--- src/rtl/spi_pkg.sv ---
// Shared state encoding and DAC command-word constants for the SPI DAC master.
package spi_pkg;

  typedef enum logic [2:0] {
    StIdle,
    StSetup,
    StShift,
    StHold,
    StDone
  } state_e;

  localparam int unsigned DAC_WORD_W = 32;

  localparam logic [3:0] CMD_WRITE_UPDATE = 4'b0011;
  localparam logic [3:0] ADDR_DAC_A       = 4'b0000;
  localparam logic [7:0] PAD_HI           = 8'hFF;

endpackage

--- src/rtl/spi_dac_master_if.sv ---
// Command/readback handshake and serial pins of the SPI DAC master.
interface spi_dac_master_if #(
  parameter int unsigned WORD_W = 32
);
  logic [WORD_W-1:0] data_in;
  logic              start;
  logic              miso;
  logic              sclk;
  logic              mosi;
  logic              cs_n;
  logic              busy;
  logic              done;
  logic [WORD_W-1:0] data_out;

  modport master (
    input  data_in, start, miso,
    output sclk, mosi, cs_n, busy, done, data_out
  );

  modport slave (
    output data_in, start, miso,
    input  sclk, mosi, cs_n, busy, done, data_out
  );
endinterface

--- src/rtl/spi_clk_div.sv ---
// Half-period tick generator: ticks on the last clk cycle of every CLK_DIV-cycle phase.
module spi_clk_div #(
  parameter int unsigned CLK_DIV = 1
) (
  input  logic clk,
  input  logic reset,
  input  logic en,
  output logic tick
);

  localparam int unsigned     CntW   = $clog2(CLK_DIV + 1);
  localparam logic [CntW-1:0] Reload = CntW'(CLK_DIV - 1);

  logic [CntW-1:0] cnt_q;

  // Held at the reload value while disabled so every phase starts a full period.
  always_ff @(posedge clk or posedge reset) begin
    if (reset) begin
      cnt_q <= Reload;
    end else if (!en || cnt_q == '0) begin
      cnt_q <= Reload;
    end else begin
      cnt_q <= cnt_q - 1'b1;
    end
  end

  assign tick = en && (cnt_q == '0);

endmodule

--- src/rtl/spi_dac_master.sv ---
// SPI mode-0 master: shifts one command word MSB-first and captures MISO in parallel.
module spi_dac_master
  import spi_pkg::*;
#(
  parameter int unsigned WORD_W  = DAC_WORD_W,
  parameter int unsigned CLK_DIV = 1
) (
  input logic             clk,
  input logic             reset,
  spi_dac_master_if.master bus
);

  localparam logic [5:0] LastBit = 6'(WORD_W - 1);

  state_e            state_q, state_d;
  logic              tick, div_en, accept, fall;
  logic [WORD_W-1:0] tx_q, rx_q, data_out_q;
  logic [5:0]        bit_cnt_q;
  logic              sclk_q, sclk_d, cs_n_q, cs_n_d, busy_q, busy_d, done_q, done_d;

  assign div_en = state_q inside {StSetup, StShift, StHold};
  assign accept = (state_q == StIdle) && bus.start;
  // Falls happen at the end of a high phase; the datapath moves only on these edges.
  assign fall   = (state_q == StShift) && tick && sclk_q;

  spi_clk_div #(
    .CLK_DIV(CLK_DIV)
  ) u_clk_div (
    .clk  (clk),
    .reset(reset),
    .en   (div_en),
    .tick (tick)
  );

  always_ff @(posedge clk or posedge reset) begin
    if (reset) begin
      state_q <= StIdle;
    end else begin
      state_q <= state_d;
    end
  end

  always_comb begin
    state_d = state_q;
    unique case (state_q)
      StIdle:  if (bus.start) state_d = StSetup;
      StSetup: if (tick) state_d = StShift;
      StShift: if (fall && bit_cnt_q == LastBit) state_d = StHold;
      StHold:  if (tick) state_d = StDone;
      StDone:  state_d = StIdle;
      default: state_d = StIdle;
    endcase
  end

  // Outputs are registered, so they are decoded from the state being entered.
  always_comb begin
    cs_n_d = 1'b1;
    busy_d = 1'b0;
    done_d = 1'b0;
    sclk_d = 1'b0;
    unique case (state_d)
      StSetup, StHold: begin
        cs_n_d = 1'b0;
        busy_d = 1'b1;
      end
      StShift: begin
        cs_n_d = 1'b0;
        busy_d = 1'b1;
        sclk_d = tick ? ~sclk_q : sclk_q;
      end
      StDone:  done_d = 1'b1;
      default: ;
    endcase
  end

  always_ff @(posedge clk or posedge reset) begin
    if (reset) begin
      cs_n_q     <= 1'b1;
      sclk_q     <= 1'b0;
      busy_q     <= 1'b0;
      done_q     <= 1'b0;
      tx_q       <= '0;
      rx_q       <= '0;
      data_out_q <= '0;
      bit_cnt_q  <= '0;
    end else begin
      cs_n_q <= cs_n_d;
      sclk_q <= sclk_d;
      busy_q <= busy_d;
      done_q <= done_d;
      if (accept) begin
        tx_q      <= bus.data_in;
        bit_cnt_q <= '0;
      end else if (fall) begin
        tx_q      <= {tx_q[WORD_W-2:0], 1'b0};
        rx_q      <= {rx_q[WORD_W-2:0], bus.miso};
        bit_cnt_q <= bit_cnt_q + 6'd1;
      end
      if (state_d == StDone) begin
        data_out_q <= rx_q;
      end
    end
  end

  assign bus.sclk     = sclk_q;
  assign bus.mosi     = tx_q[WORD_W-1];
  assign bus.cs_n     = cs_n_q;
  assign bus.busy     = busy_q;
  assign bus.done     = done_q;
  assign bus.data_out = data_out_q;

endmodule

--- src/flat_wrapper.sv ---
// flat-port wrapper written by rule: the top's interface ports become plain ports
module spi_dac_master_flat import spi_pkg::*;
#(
  parameter int unsigned WORD_W  = DAC_WORD_W,
  parameter int unsigned CLK_DIV = 1
)
  (clk, reset, bus_data_in, bus_start, bus_miso, bus_sclk, bus_mosi, bus_cs_n, bus_busy, bus_done, bus_data_out);
  spi_dac_master_if #(.WORD_W(WORD_W)) bus_i ();
  input logic clk;
  input logic reset;
  input wire logic [$bits(bus_i.data_in)-1:0] bus_data_in;
  input wire logic [$bits(bus_i.start)-1:0] bus_start;
  input wire logic [$bits(bus_i.miso)-1:0] bus_miso;
  output wire logic [$bits(bus_i.sclk)-1:0] bus_sclk;
  output wire logic [$bits(bus_i.mosi)-1:0] bus_mosi;
  output wire logic [$bits(bus_i.cs_n)-1:0] bus_cs_n;
  output wire logic [$bits(bus_i.busy)-1:0] bus_busy;
  output wire logic [$bits(bus_i.done)-1:0] bus_done;
  output wire logic [$bits(bus_i.data_out)-1:0] bus_data_out;
  assign bus_i.data_in = bus_data_in;
  assign bus_i.start = bus_start;
  assign bus_i.miso = bus_miso;
  assign bus_sclk = bus_i.sclk;
  assign bus_mosi = bus_i.mosi;
  assign bus_cs_n = bus_i.cs_n;
  assign bus_busy = bus_i.busy;
  assign bus_done = bus_i.done;
  assign bus_data_out = bus_i.data_out;
  spi_dac_master #(.WORD_W(WORD_W), .CLK_DIV(CLK_DIV)) u_core (.clk(clk), .reset(reset), .bus(bus_i));
endmodule
--- config.mk ---
export PLATFORM = asap7
export DESIGN_NAME = spi_dac_master_flat
export DESIGN_NICKNAME = d
export VERILOG_FILES = /design/src/rtl/spi_pkg.sv /design/src/rtl/spi_dac_master_if.sv /design/src/rtl/spi_clk_div.sv /design/src/rtl/spi_dac_master.sv /design/src/flat_wrapper.sv
export SDC_FILE = /design/constraint.sdc
export NUM_CORES = 1
export LEC_CHECK = 0
export BUFFER_PORTS_ARGS = -buffer_cell BUFx2_ASAP7_75t_R
export CAP_MARGIN = 20
export CORE_MARGIN = 1
export CORE_UTILIZATION = 35
export CORNER = WC
export CTS_CLUSTER_SIZE = 14
export DETAILED_ROUTE_END_ITERATION = 8
export PLACE_DENSITY = 0.54
export RECOVER_POWER = 25
export SLEW_MARGIN = 5
export SYNTH_ARGS = -nofsm -noshare
export SYNTH_HDL_FRONTEND = slang
export SYNTH_SLANG_ARGS = --single-unit
--- constraint.sdc ---
# times in ps, capacitances in fF
create_clock -name clk -period 708 [get_ports clk]
set_clock_uncertainty 20 [all_clocks]
set_input_delay 35.4 -clock clk [delete_from_list [all_inputs] [get_ports clk]]
set_output_delay 35.4 -clock clk [all_outputs]
set_load 2 [all_outputs]
Word level (Yosys, flattened, before mapping)
Cells that the tools add are included.

RAM bits: 0. Logic and storage cells: 51. Latch bits: 0. ROM bits: 0. Register bits after elaboration: 110. Output and inout port bits: 37. Memories kept: 0. Input port bits: 36.

Shift-type cells: 0. Equality and inequality tests: 9. Bitwise gates (word level): 3. Multiply operators: 0. Multiplexer cells: 15. Add/subtract/negate cells: 2. $lt $le $gt $ge: 0. Div/mod/pow operators: 0. Reduce and logical (&&, ||, !) cells: 12.

Operators with widths (count): $mux W32 (2); $eq A3 B2 Y1 const B (4); $mux W3 (4); $mux W6 (2); $pmux W3 S4 (1); $add A6 B1 Y6 const B (1); $eq A3 B1 Y1 const B (2); $eq A6 B5 Y1 const B (1); $mux W1 (6); $logic_and A1 B1 Y1 (5); $eq A3 B3 Y1 const B (1); $logic_not A3 Y1 (1); $not A1 Y1 (3); $reduce_bool A3 Y1 (1); $reduce_or A3 Y1 (1); $ne A2 B1 Y1 const B (1); $reduce_and A2 Y1 (1); $reduce_bool A2 Y1 (1); $logic_not A1 Y1 (1); $logic_or A1 B1 Y1 (1); $sub A1 B1 Y1 const B (1).

Depth between registers and ports, before layout
Gate-level depths: netlist of the first run.

Depth in word-level cells: 11. Gate-level depth with buffers: 7. Gate-level depth less buffers: 4.

Cells and area by module
A second synthesis of the first run with hierarchy kept.

Cells, all modules: 451. Area, all modules: 72.710 um^2.

By module, submodules not included: spi_dac_master (sequential area each 40.941 um^2, cells an instance 450, instances 1, area each 72.565 um^2); spi_clk_div (sequential area each 0.000 um^2, cells an instance 1, instances 1, area each 0.146 um^2).

Least setup slack after synthesis of the first run
No wires, ideal clock.

Kind: flip-flop to flip-flop. From: reg u_core.bit_cnt_q[0]. To: reg u_core.bit_cnt_q[3]. Period minus slack after synthesis: 392.0 ps. Buffers on the path: 1. Cell stages (with the launch flop): 6. Arrival: 338.7 ps. Path slack: 316.0 ps. Library setup time: 33.3 ps. Data required time: 654.7 ps. Path through: DFFASRHQNx1 > OR3x1 > OR5x1 > NAND2x1 > OA211x2 > BUFx2.

Word-level cells in the longest chain between the ends: 3.

Ends and longest elaborated chain: from (decl) (line spi_dac_master.sv:18) `logic [5:0] bit_cnt_q;`; from (signal assigned) (line spi_dac_master.sv:97) `bit_cnt_q <= bit_cnt_q + 6'd1;`; $add A6 B1 Y6 (line spi_dac_master.sv:97); $mux W6 (line spi_dac_master.sv:94) `end else if (fall) begin`; $mux W6 (line spi_dac_master.sv:91) `if (accept) begin`.

Every way passes these cells. The select of a mux whose other input is x is not followed. A chain may end at the register's enable or synchronous reset.

Worst setup path after layout of the first run
From: reg u_core.state_q[1]. To: reg u_core.tx_q[13].

Word-level cells in the longest chain between the ends: 6. Elaborated cells between the ends (all ways): 11. Those cells by class: eq/ne (3); mux (1); reduce/logical (7).

Ends and longest elaborated chain: from (decl) (line spi_dac_master.sv:15) `state_e state_q, state_d;`; from (signal assigned) (line spi_dac_master.sv:37) `state_q <= StIdle;`; from (signal assigned) (line spi_dac_master.sv:39) `state_q <= state_d;`; $eq A3 B1 Y1, or another cell as far along (line spi_dac_master.sv:21) `assign div_en = state_q inside {StSetup, StShift, StHold};`; $reduce_bool A3 Y1 (line spi_dac_master.sv:21); $logic_and A1 B1 Y1 (line spi_clk_div.sv:27) `assign tick = en && (cnt_q == '0);`; $logic_and A1 B1 Y1 (2 in a row) (line spi_dac_master.sv:24) `assign fall = (state_q == StShift) && tick && sclk_q;`; $reduce_bool A2 Y1 (no line); to (signal assigned) (line spi_dac_master.sv:92) `tx_q <= bus.data_in;`; to (signal assigned) (line spi_dac_master.sv:95) `tx_q <= {tx_q[WORD_W-2:0], 1'b0};`; to (decl) (line spi_dac_master.sv:17) `logic [WORD_W-1:0] tx_q, rx_q, data_out_q;`.

Parallel ways exist; a longest one is shown, timed or not.

==> qor.csv, run 1 <==
metric,value,unit
hold_slack,13.80,ps
clock-sinks,108,
seqPwrFrac,0.452,
cts.reportedPaths.clkPinSlew,42,ps
ant_nets,0,
power_leakage,899.5,nW
post-route-drc-count,0,
cts_setup_buffers,0,
synth_top_cells_by_area,"DFFASRHQNx1, AOI21x1, OA21x2",
min_period,582.7,ps
cts_buffers,9,
drt_iter0_markers,99,
worst_slew_pin_slew,542.9,ps
avgViaCountPerCell,6.080,
ys_seq_area_frac,0.5507,
status,finished with violations,
start_util,0.3576,
h-tree-depth,3,
synthFlopType,DFFASRHQNx1,
via_count,5156,
ir_drop,0.002192,V
dieArea,274.7,µm²
clock_latency,96,ps
drv_slew,100,
synthArstFlopShare,1.000,
finalSetupTns,0,ps
yosys_warnings,1,
synth-seq-cells,108,
core,207.9,µm²
p_sw_frac,0.3552,
post-route-period-util,0.8231,
avgSynthCellArea,0.1565,µm²
finalHoldViolCount,0,
io_pins,73,
cp-start-kind,flip-flop,
syn_area,74.34,µm²
min_path_cells,6,
cts-root-buf,BUFx4,
worst_ep_arrival_time,626,ps
ff2ff_path_depth,6,
setup_viol,0,
yosys-top-cells-count,"DFFASRHQNx1, AOI21x1, INVx1",
die_w,16.57,µm
post_cts_resized,0,
violations,slew limit,
hpwl,903.3,µm
grt_max_degree,59,
cts_tree,built,
critPathCaptureType,flip-flop,
dr.pass1.iters,4,
synth.top_cell.area_share,0.5507,
grt_pass1_wl,2.331,mm
p_per_area,6147,mW/mm²
max_freq,1716,MHz
hp-class,input pin to flip-flop,
die_h,16.57,µm
drive_gt1_frac,0.3747,
synth_cell_types,26,
nNetsFinal,773,
max_slew_margin,-0.6964,
synth_top_cell_by_area,DFFASRHQNx1,
syn_inst,475,
path_class,flip-flop to flip-flop,
power.internal,372.7,µW
row_count,53,
yosysMostFrequentCell,DFFASRHQNx1,
port_buffers,72,
cts_buffer_depth,2,
track_usage,0.06342,
overflow,0,
pwr-share-comb,0.411,
wirelength,1.373,mm
cap_violations,0,
switchingPower,205.8,µW
power_frac_clock,0.137,
post_drt_wl_per_cell,1.619,µm
insertedDiodeCount,0,
rsz0062_at_grt,no,
grt_pass1_vias,5195,
cp_max_fo,30,
crit_required,752,ps
area.growth.synth_to_final,26.77,%
place_congestion,0.5262,
-- worst paths after layout --
kind                                             startpoint                           to  slack, ps
worst max-delay path            u_core.state_q[1]$_DFF_PP0_  u_core.tx_q[13]$_DFFE_PP0P_        125
worst min-delay path                        bus_data_in[18]  u_core.tx_q[18]$_DFFE_PP0P_         14
worst max register to register  u_core.state_q[1]$_DFF_PP0_  u_core.tx_q[13]$_DFFE_PP0P_        125
worst min register to register  u_core.tx_q[28]$_DFFE_PP0P_  u_core.tx_q[28]$_DFFE_PP0P_         64
max in group asynchronous                             reset  u_core.tx_q[22]$_DFFE_PP0P_        160
min in group asynchronous                             reset  u_core.rx_q[11]$_DFFE_PP0P_        145
-- placed cells by master (no fill, tap or decap), drive strengths merged --
cell type / n
AO22: 4
AO21: 30
OA31: 1
AOI21: 61
XOR2: 1
TIEHI: 108
OR3: 2
AND5: 28
OR2: 3
AND3: 4
XNOR2: 1
BUF: 201
DFFASRHQN: 108
OAI21: 2
NAND2: 34
INV: 49
OA211: 2
OR5: 1
AND2: 34
NOR2: 28
OR4: 3
AND4: 3
OA21: 34
-- area by class of cell --
class / instances / area (µm²)
clock buffer: 16 / 1.866
tie: 108 / 4.724
multi-input combinational: 276 / 27.92
fill: 1103 / 113.6
timing repair buffer: 185 / 13.53
sequential: 108 / 40.94
tap: 106 / 3.091
inverter: 49 / 2.172
-- state kept, by name, indices dropped and copies added, names as in the netlist --
name,cells
u_core.state_q,2
u_core.rx_q,32
u_core.bus.done,1
u_core.bus.data_out,32
u_core.bus.cs_n,1
u_core.tx_q,32
u_core.bus.sclk,1
u_core.bit_cnt_q,6
u_core.bus.busy,1
-- cells by family after synthesis --
| family | Yosys count | synth area share |
|---|---|---|
| AO/OA/AOI/OAI | 134 | 0.1940 |
| XOR/XNOR | 2 | 0.004315 |
| other | 1 | 0.0005884 |
| flip-flops | 108 | 0.5507 |
| buffers and inverters | 90 | 0.07315 |
| AND/OR/NAND/NOR | 140 | 0.1773 |
-- through the flow --
step / power (mW) / instances / cell area, µm² / setup WS, ps / utilization
4_1_cts: 0.5842 / 848 / 94.35 / 134.6 / 0.4539
2_1_floorplan: 0.4562 / 582 / 79.04 / 316.0 / -
3_3_place_gp: 0.4898 / 731 / 85.12 / 172.0 / 0.4095
3_5_place_dp: 0.4926 / 731 / 85.12 / 159.9 / 0.4095
5_1_grt: 0.6049 / 848 / 94.25 / 105.5 / 0.4534
6_report: 0.5793 / 848 / 94.25 / 125.3 / 0.4534
-- power groups by stage --
stage	sequential (mW)	clock, mW	combinational [mW]
after floorplan	0.260	0	0.196
after global placement	0.266	0	0.224
after detailed placement	0.267	0	0.226
after CTS	0.262	0.0816	0.241
after global routing	0.266	0.0858	0.253
final	0.262	0.0792	0.238
-- repair_timing --
action | CTS | global route
hold buffers | 101 | 0
endpoints found under the setup margin | 0 | 0
hold endpoints to repair | 84 | 0
-- worst max-delay path: stages (launching register included) --
cell,delay (ps)
DFFASRHQNx1,121
INVx1,103
OR4x1,89
BUFx3,110
NOR2x1,38
BUFx2,39
AOI21x1,17
-- layer usage --
metal	part of all wire	vias to the layer above	wire (µm)	track usage
M1	-	1999	-	-
M2	0.39	2887	533	0.1372
M3	0.50	218	693	0.1304
M4	0.067	52	92	0.01759
M5	0.039	0	54	0.02505
M6	0	0	0	0
M7	0	-	0	0
Note: power is estimated with default switching activity, not from simulation.
==> inputs of run 2 (changes only) <==
ABC_AREA = 1   (was default)
clock period = 480 ps   (was 708 ps; I/O delays follow)
==> run 2 against run 1 <==
  * Sequential power shrank 48%
  * First-iteration DRC count increased by 38%
  * Highest routed layer unchanged
  * Register-to-register slack got worse by 100 ps
  * Flip-flop and latch count did not move
  * The flow still finishes with violations (slew limit)
  * Global-route usage is 0.14 points lower
==> qor.csv, run 2 <==
metric,value,unit,change
min_from,bus_data_in[9],,
synthArstFlopShare,1.000,,unchanged
dieArea,279.5,µm²,+1.7%
min_to,u_core.tx_q[9]$_DFFE_PP0P_,,
synth-seq-cells,108,,unchanged
m3_usage,0.1239,,-0.006502
p_per_area,2800,mW/mm²,-54%
r2r_slack,20,ps,-105 ps
m4WireLength,95,µm,+3.3%
post_cts_resized,0,,unchanged
track_usage,0.06199,,-0.001427
syn_area,75.82,µm²,+2.0%
hold_slack,3.861,ps,-9.935 ps
placed_area,87.01,µm²,+2.2%
wl_m3,689,µm,-0.58%
overflow,0,,unchanged
yosys_warnings,1,,unchanged
finalHoldViolCount,0,,unchanged
post-route-drc-count,0,,unchanged
synth_cell_types,26,,unchanged
yosysMostFrequentCell,DFFASRHQNx1,,
start_util,0.3540,,-0.003616
power.internal,180.4,µW,-52%
setup_viol,0,,unchanged
synthXorXnorAreaFrac,0.002115,,-0.002199
drt_iter0_markers,137,,+38%
final_cell_mix,"BUFx2, DFFASRHQNx1, TIEHIx1",,
synth_top_cells_by_area,"DFFASRHQNx1, AO21x1, NOR2x1",,
cts-root-buf,BUFx4,,
layout.cells.most_common,BUFx2,,
use_m2,0.1423,,+0.005044
insertedDiodeCount,0,,unchanged
wirelength,1.387,mm,+1.0%
avgViaCountPerCell,5.683,,-6.5%
worst_slew_pin_slew,404.5,ps,-138.3 ps
nNetsFinal,849,,+9.8%
avgSynthCellArea,0.1478,µm²,-5.6%
rsz0062_at_grt,no,,
path_class,flip-flop to flip-flop,,
min_path_cells,6,,unchanged
post-route-period-util,0.9576,,+0.1346
p_sw_frac,0.3389,,-0.01623
area.growth.synth_to_final,29.33,%,
synth-compound-area-share,0.1729,,-0.02107
cts.reportedPaths.clkPinSlew,49,ps,+7 ps
synth_top_cell_by_area,DFFASRHQNx1,,
grt_pass1_vias,5105,,-1.7%
core,214.2,µm²,+3.0%
reg2reg_from,u_core.bus.done$_DFF_PP0_,,
final_cell_area,98.05,µm²,+4.0%
worst_ep_arrival_time,540,ps,-86 ps
busiest_layer,M2,,
power_leakage,1132,nW,+26%
max_slew_margin,-0.2641,,+0.4323
hpwl,903.7,µm,about the same
placed_cells,785,,+7.4%
io_pins,73,,unchanged
place_congestion,0.5394,,+2.5%
synthSimpleGateAreaFrac,0.1917,,+0.01444
drive_gt1_frac,0.3142,,-0.06048
r2r_end,u_core.tx_q[16]$_DFFE_PP0P_,,
clock-sinks,108,,unchanged
critPathCaptureType,flip-flop,,
min_period,459.7,ps,-123.1 ps
die_w,16.72,µm,+0.86%
port_buffers,72,,unchanged
cts_buffer_depth,2,,unchanged
max_freq,2176,MHz,+27%
cap_violations,0,,unchanged
m2_length,566,µm,+6.2%
grt_pass1_wl,2.322,mm,-0.39%
synth_comb_area_leader,simple AND/OR/NAND/NOR gates,,
row_count,54,,+1.9%
use_m4,0.02136,,+0.003774
cts_buffers,9,,unchanged
via_count,5262,,+2.1%
cp_max_fo,20,,-33%
post_drt_wl_per_cell,1.498,µm,-7.5%
seqPwrFrac,0.491,,+0.039
ant_nets,0,,unchanged
synthAdderAreaFrac,0,,unchanged
cp-start-kind,flip-flop,,
yosys-top-cells-count,"DFFASRHQNx1, AO21x1, INVx1, NOR2x1, NAND2x1",,
cts_tree,built,,
h-tree-depth,3,,unchanged
ff2ff_path_depth,6,,unchanged
violations,slew limit,,
synth.top_cell.area_share,0.5400,,-0.01070
status,finished with violations,,
synthFlopType,DFFASRHQNx1,,
finalSetupTns,0,ps,unchanged
grt_max_degree,60,,+1.7%
syn_inst,513,,+8.0%
ir_drop,0.001159,V,-47%
switchingPower,93.06,µW,-55%
drv_slew,60,,-40%
pwr-share-comb,0.106,,-0.305
clock_latency,101,ps,+5 ps
dr.pass1.iters,4,,unchanged
stdcell_count,926,,+9.2%
die_h,16.72,µm,+0.86%
crit_required,560,ps,-191 ps
power_frac_clock,0.403,,+0.266
ys_seq_area_frac,0.5400,,-0.01070
hp-class,input pin to flip-flop,,
## run 2: changes by cell type in the layout (fill, tap and decap cells not counted), sizes merged, moves of 6 or more
cell   change
AND2      -27
AO21      +65
NOR2      +50
AND3      +28
AND5      -28
INV       +36
OA21      -33
BUF       +19
NAND2      +6
AOI21     -29
## run 2: what timing repair did
| item | CTS | global route |
|---|---|---|
| setup endpoints to repair | 0 | 1 |
| hold buffers | 117 | 7 |
| hold endpoints to repair | 102 | 7 |
| setup buffers | 0 | 1 |
## run 2: final cells by class
type                       instances  area, µm²
clock buffer                       9     0.9185
clock inverter                     7      1.123
fill                            1140      116.1
inverter                          80      3.601
multi-input combinational        295      27.80
sequential                       108      40.94
tap                              108      3.149
tie                              108      4.724
timing repair buffer             211      15.79
## run 2: worst max path at each step
stage                                      startpoint                     endpoint  slack (ps)  depth (start not counted)
after global placement      u_core.bus.done$_DFF_PP0_  u_core.tx_q[13]$_DFFE_PP0P_          56                          5
after CTS                   u_core.bus.done$_DFF_PP0_  u_core.tx_q[14]$_DFFE_PP0P_          21                          6
after detailed placement    u_core.bus.done$_DFF_PP0_  u_core.tx_q[11]$_DFFE_PP0P_          51                          5
after floorplan                                 reset    u_core.bus.cs_n$_DFF_PP1_         106                          1
after global routing      u_core.state_q[1]$_DFF_PP0_  u_core.tx_q[16]$_DFFE_PP0P_           3                          6
final                       u_core.bus.done$_DFF_PP0_  u_core.tx_q[16]$_DFFE_PP0P_          20                          6
## run 2: per-layer routing
metal,vias up,part of all wire
M2,2914,0.41
M5,0,0.026
M7,-,0
M4,45,0.068
M3,207,0.50
M6,0,0
M1,2096,-
## run 2: stage by stage
stage	utilization	power, mW	setup slack (ps)
2_1_floorplan	-	0.1532	106.0
6_report	0.4579	0.2746	20.34
5_1_grt	0.4579	0.2851	2.645
3_5_place_dp	0.4063	0.1598	51.39
4_1_cts	0.4557	0.2765	21.42
3_3_place_gp	0.4063	0.1598	55.55
## run 2: critical path, stage by stage (launching register included)
cell and delay, ps:
DFFASRHQNx1 131, AND2x4 54, NAND2x2 73, BUFx3 80, AND3x1 54, AOI21x1 18
BUFx2 30
## run 2: power by group through the flow
| stage | Combinational, mW | Clock (mW) | Sequential [mW] |
|---|---|---|---|
| detailed placement | 0.0206 | 0 | 0.139 |
| finish | 0.0290 | 0.111 | 0.135 |
| global placement | 0.0206 | 0 | 0.139 |
| global route | 0.0311 | 0.119 | 0.135 |
| floorplan | 0.0141 | 0 | 0.139 |
| CTS | 0.0283 | 0.113 | 0.135 |
## run 2: logic make-up (layout without fill, tap and decap cells)
group	count (synthesis)	after routing
compound gates	134	134
xor+xnor	1	1
buf+inv	109	307
flops	108	108
other cells	1	108
simple gates	160	160
==> inputs of run 3 (changes only) <==
GPL_TIMING_DRIVEN = 0   (was default)
==> run 3 against run 2 <==
  * Utilization increased by 0.60 points
  * The flow now finishes without violations
  * Count of clock-buffer cells in the layout grew 1
  * Design area increased by 1.3%
==> qor.csv, run 3 (same netlist as run 2, synthesis figures left out) <==
metric,value,unit,change
dr.pass1.iters,2,,-2
r2r_end,u_core.tx_q[11]$_DFFE_PP0P_,,
dieArea,279.5,µm²,unchanged
finalHoldViolCount,0,,unchanged
post-route-drc-count,0,,unchanged
track_usage,0.06489,,+0.002901
grt_max_degree,46,,-23%
multi_input_area,27.80,µm²,unchanged
post-route-period-util,0.9001,,-0.05751
clock-sinks,108,,unchanged
wirelength,1.431,mm,+3.2%
cp-start-kind,flip-flop,,
critPathCaptureType,flip-flop,,
placed_area,89.71,µm²,+3.1%
final_cell_mix,"BUFx2, DFFASRHQNx1, TIEHIx1",,
fillers,1173,,+2.9%
place_congestion,0.5440,,+0.85%
avgViaCountPerCell,5.707,,+0.43%
die_w,16.72,µm,unchanged
cap_violations,0,,unchanged
cts_buffer_depth,2,,unchanged
cts.reportedPaths.clkPinSlew,50,ps,about the same
h-tree-depth,3,,unchanged
max_freq,2315,MHz,+6.4%
grt_pass1_vias,5291,,+3.6%
drive_gt1_frac,0.3180,,+0.003780
core,214.2,µm²,unchanged
final_cell_area,99.33,µm²,+1.3%
post_drt_wl_per_cell,1.535,µm,+2.5%
seqCellArea,40.94,µm²,unchanged
power_leakage,1210,nW,+6.9%
min_to,u_core.tx_q[10]$_DFFE_PP0P_,,
worst_ep_arrival_time,485,ps,-54 ps
io_pins,73,,unchanged
reg2reg_from,u_core.bus.done$_DFF_PP0_,,
cts_buffers,9,,unchanged
clock_latency,100,ps,about the same
cp_max_fo,10,,-50%
area.growth.synth_to_final,31.02,%,
hold_slack,4.028,ps,+0.1671 ps
worst_slew_pin_slew,310.7,ps,-93.82 ps
pre_cts_slack,84.73,ps,+33.34 ps
fin_ws,47.95,ps,+27.61 ps
hp-class,input pin to flip-flop,,
max_slew_margin,0.02907,,+0.2932
grt_pass1_wl,2.415,mm,+4.0%
cts-root-buf,BUFx4,,
insertedDiodeCount,0,,unchanged
post_cts_resized,0,,unchanged
min_path_cells,6,,unchanged
hpwl,970.2,µm,+7.4%
min_from,bus_data_in[10],,
nNetsFinal,855,,+0.71%
die_h,16.72,µm,unchanged
overflow,0,,unchanged
port_buffers,72,,unchanged
r2r_slack,48,ps,+28 ps
drv_slew,0,,-100%
ff2ff_path_depth,7,,+1
ant_nets,0,,unchanged
setup_viol,0,,unchanged
p_per_area,2809,mW/mm²,+0.32%
start_util,0.3540,,unchanged
rsz0062_at_grt,no,,
via_count,5319,,+1.1%
drt_iter0_markers,71,,-48%
row_count,54,,unchanged
layout.cells.most_common,BUFx2,,
ir_drop,0.001053,V,-9.1%
cts_tree,built,,
path_class,flip-flop to flip-flop,,
power,279.1,µW,+1.6%
min_period,432.0,ps,-27.61 ps
status,"finished, final reports clean",,
crit_required,533,ps,-27 ps
## run 3: changes by cell type in the layout (fill, tap and decap cells not counted), sizes merged
cell,delta
CKINVDC,-1
BUF,+7
## run 3: area by class of cell
| class | count | share of cell area |
|---|---|---|
| Clock inverter | 6 | 0.008660 |
| Clock buffer | 10 | 0.01130 |
| Buffer | 29 | 0.03464 |
| Timing Repair Buffer | 188 | 0.1380 |
| Sequential cell | 108 | 0.4122 |
| Tap cell | 108 | 0.03170 |
| Tie cell | 108 | 0.04756 |
| Multi-Input combinational cell | 295 | 0.2799 |
| Inverter | 80 | 0.03611 |
## run 3: metrics by stage
step	instances	TNS, ps	utilization
CTS	930	0	0.4663
floorplan	620	0	-
finish	932	0	0.4638
global placement	800	-29.79	0.4152
global route	932	0	0.4638
detailed placement	802	0	0.4189
## run 3: routing by layer
layer	global-route usage	wire [µm]	vias to the layer above
M4	0.01843	103	48
M1	-	-	2108
M6	0	0	0
M3	0.1372	723	224
M5	0.01981	40	0
M7	0	0	-
M2	0.1406	564	2939
## run 3: how the worst max path moves through the flow
stage	from	endpoint	cells past startpoint
floorplan	reset	u_core.bus.cs_n$_DFF_PP1_	1
finish	u_core.bus.done$_DFF_PP0_	u_core.tx_q[11]$_DFFE_PP0P_	7
global placement	reset	u_core.bus.cs_n$_DFF_PP1_	2
CTS	u_core.bus.done$_DFF_PP0_	u_core.tx_q[12]$_DFFE_PP0P_	7
detailed placement	u_core.bus.done$_DFF_PP0_	u_core.tx_q[6]$_DFFE_PP0P_	5
global route	u_core.bus.done$_DFF_PP0_	u_core.tx_q[13]$_DFFE_PP0P_	7
## run 3: worst max-delay path: stages, from the launching register on
cell	delay, ps
DFFASRHQNx1	131
NAND2x1	34
NOR2x2	43
BUFx2	75
NAND2x1	23
BUFx2	34
AOI21x1	15
BUFx2	28
## run 3: what timing repair did
action,CTS,global route
endpoints found under the setup margin,0,0
setup buffers,0,0
hold buffers,112,2
hold endpoints to repair,124,2
## run 3: report_power, final
part | total, mW | internal (mW) | switching (mW)
sequential | 0.135 | 0.133 | 0.00178
clock | 0.116 | 0.0408 | 0.0752
combinational | 0.0283 | 0.0125 | 0.0149
total | 0.279 | 0.186 | 0.0919
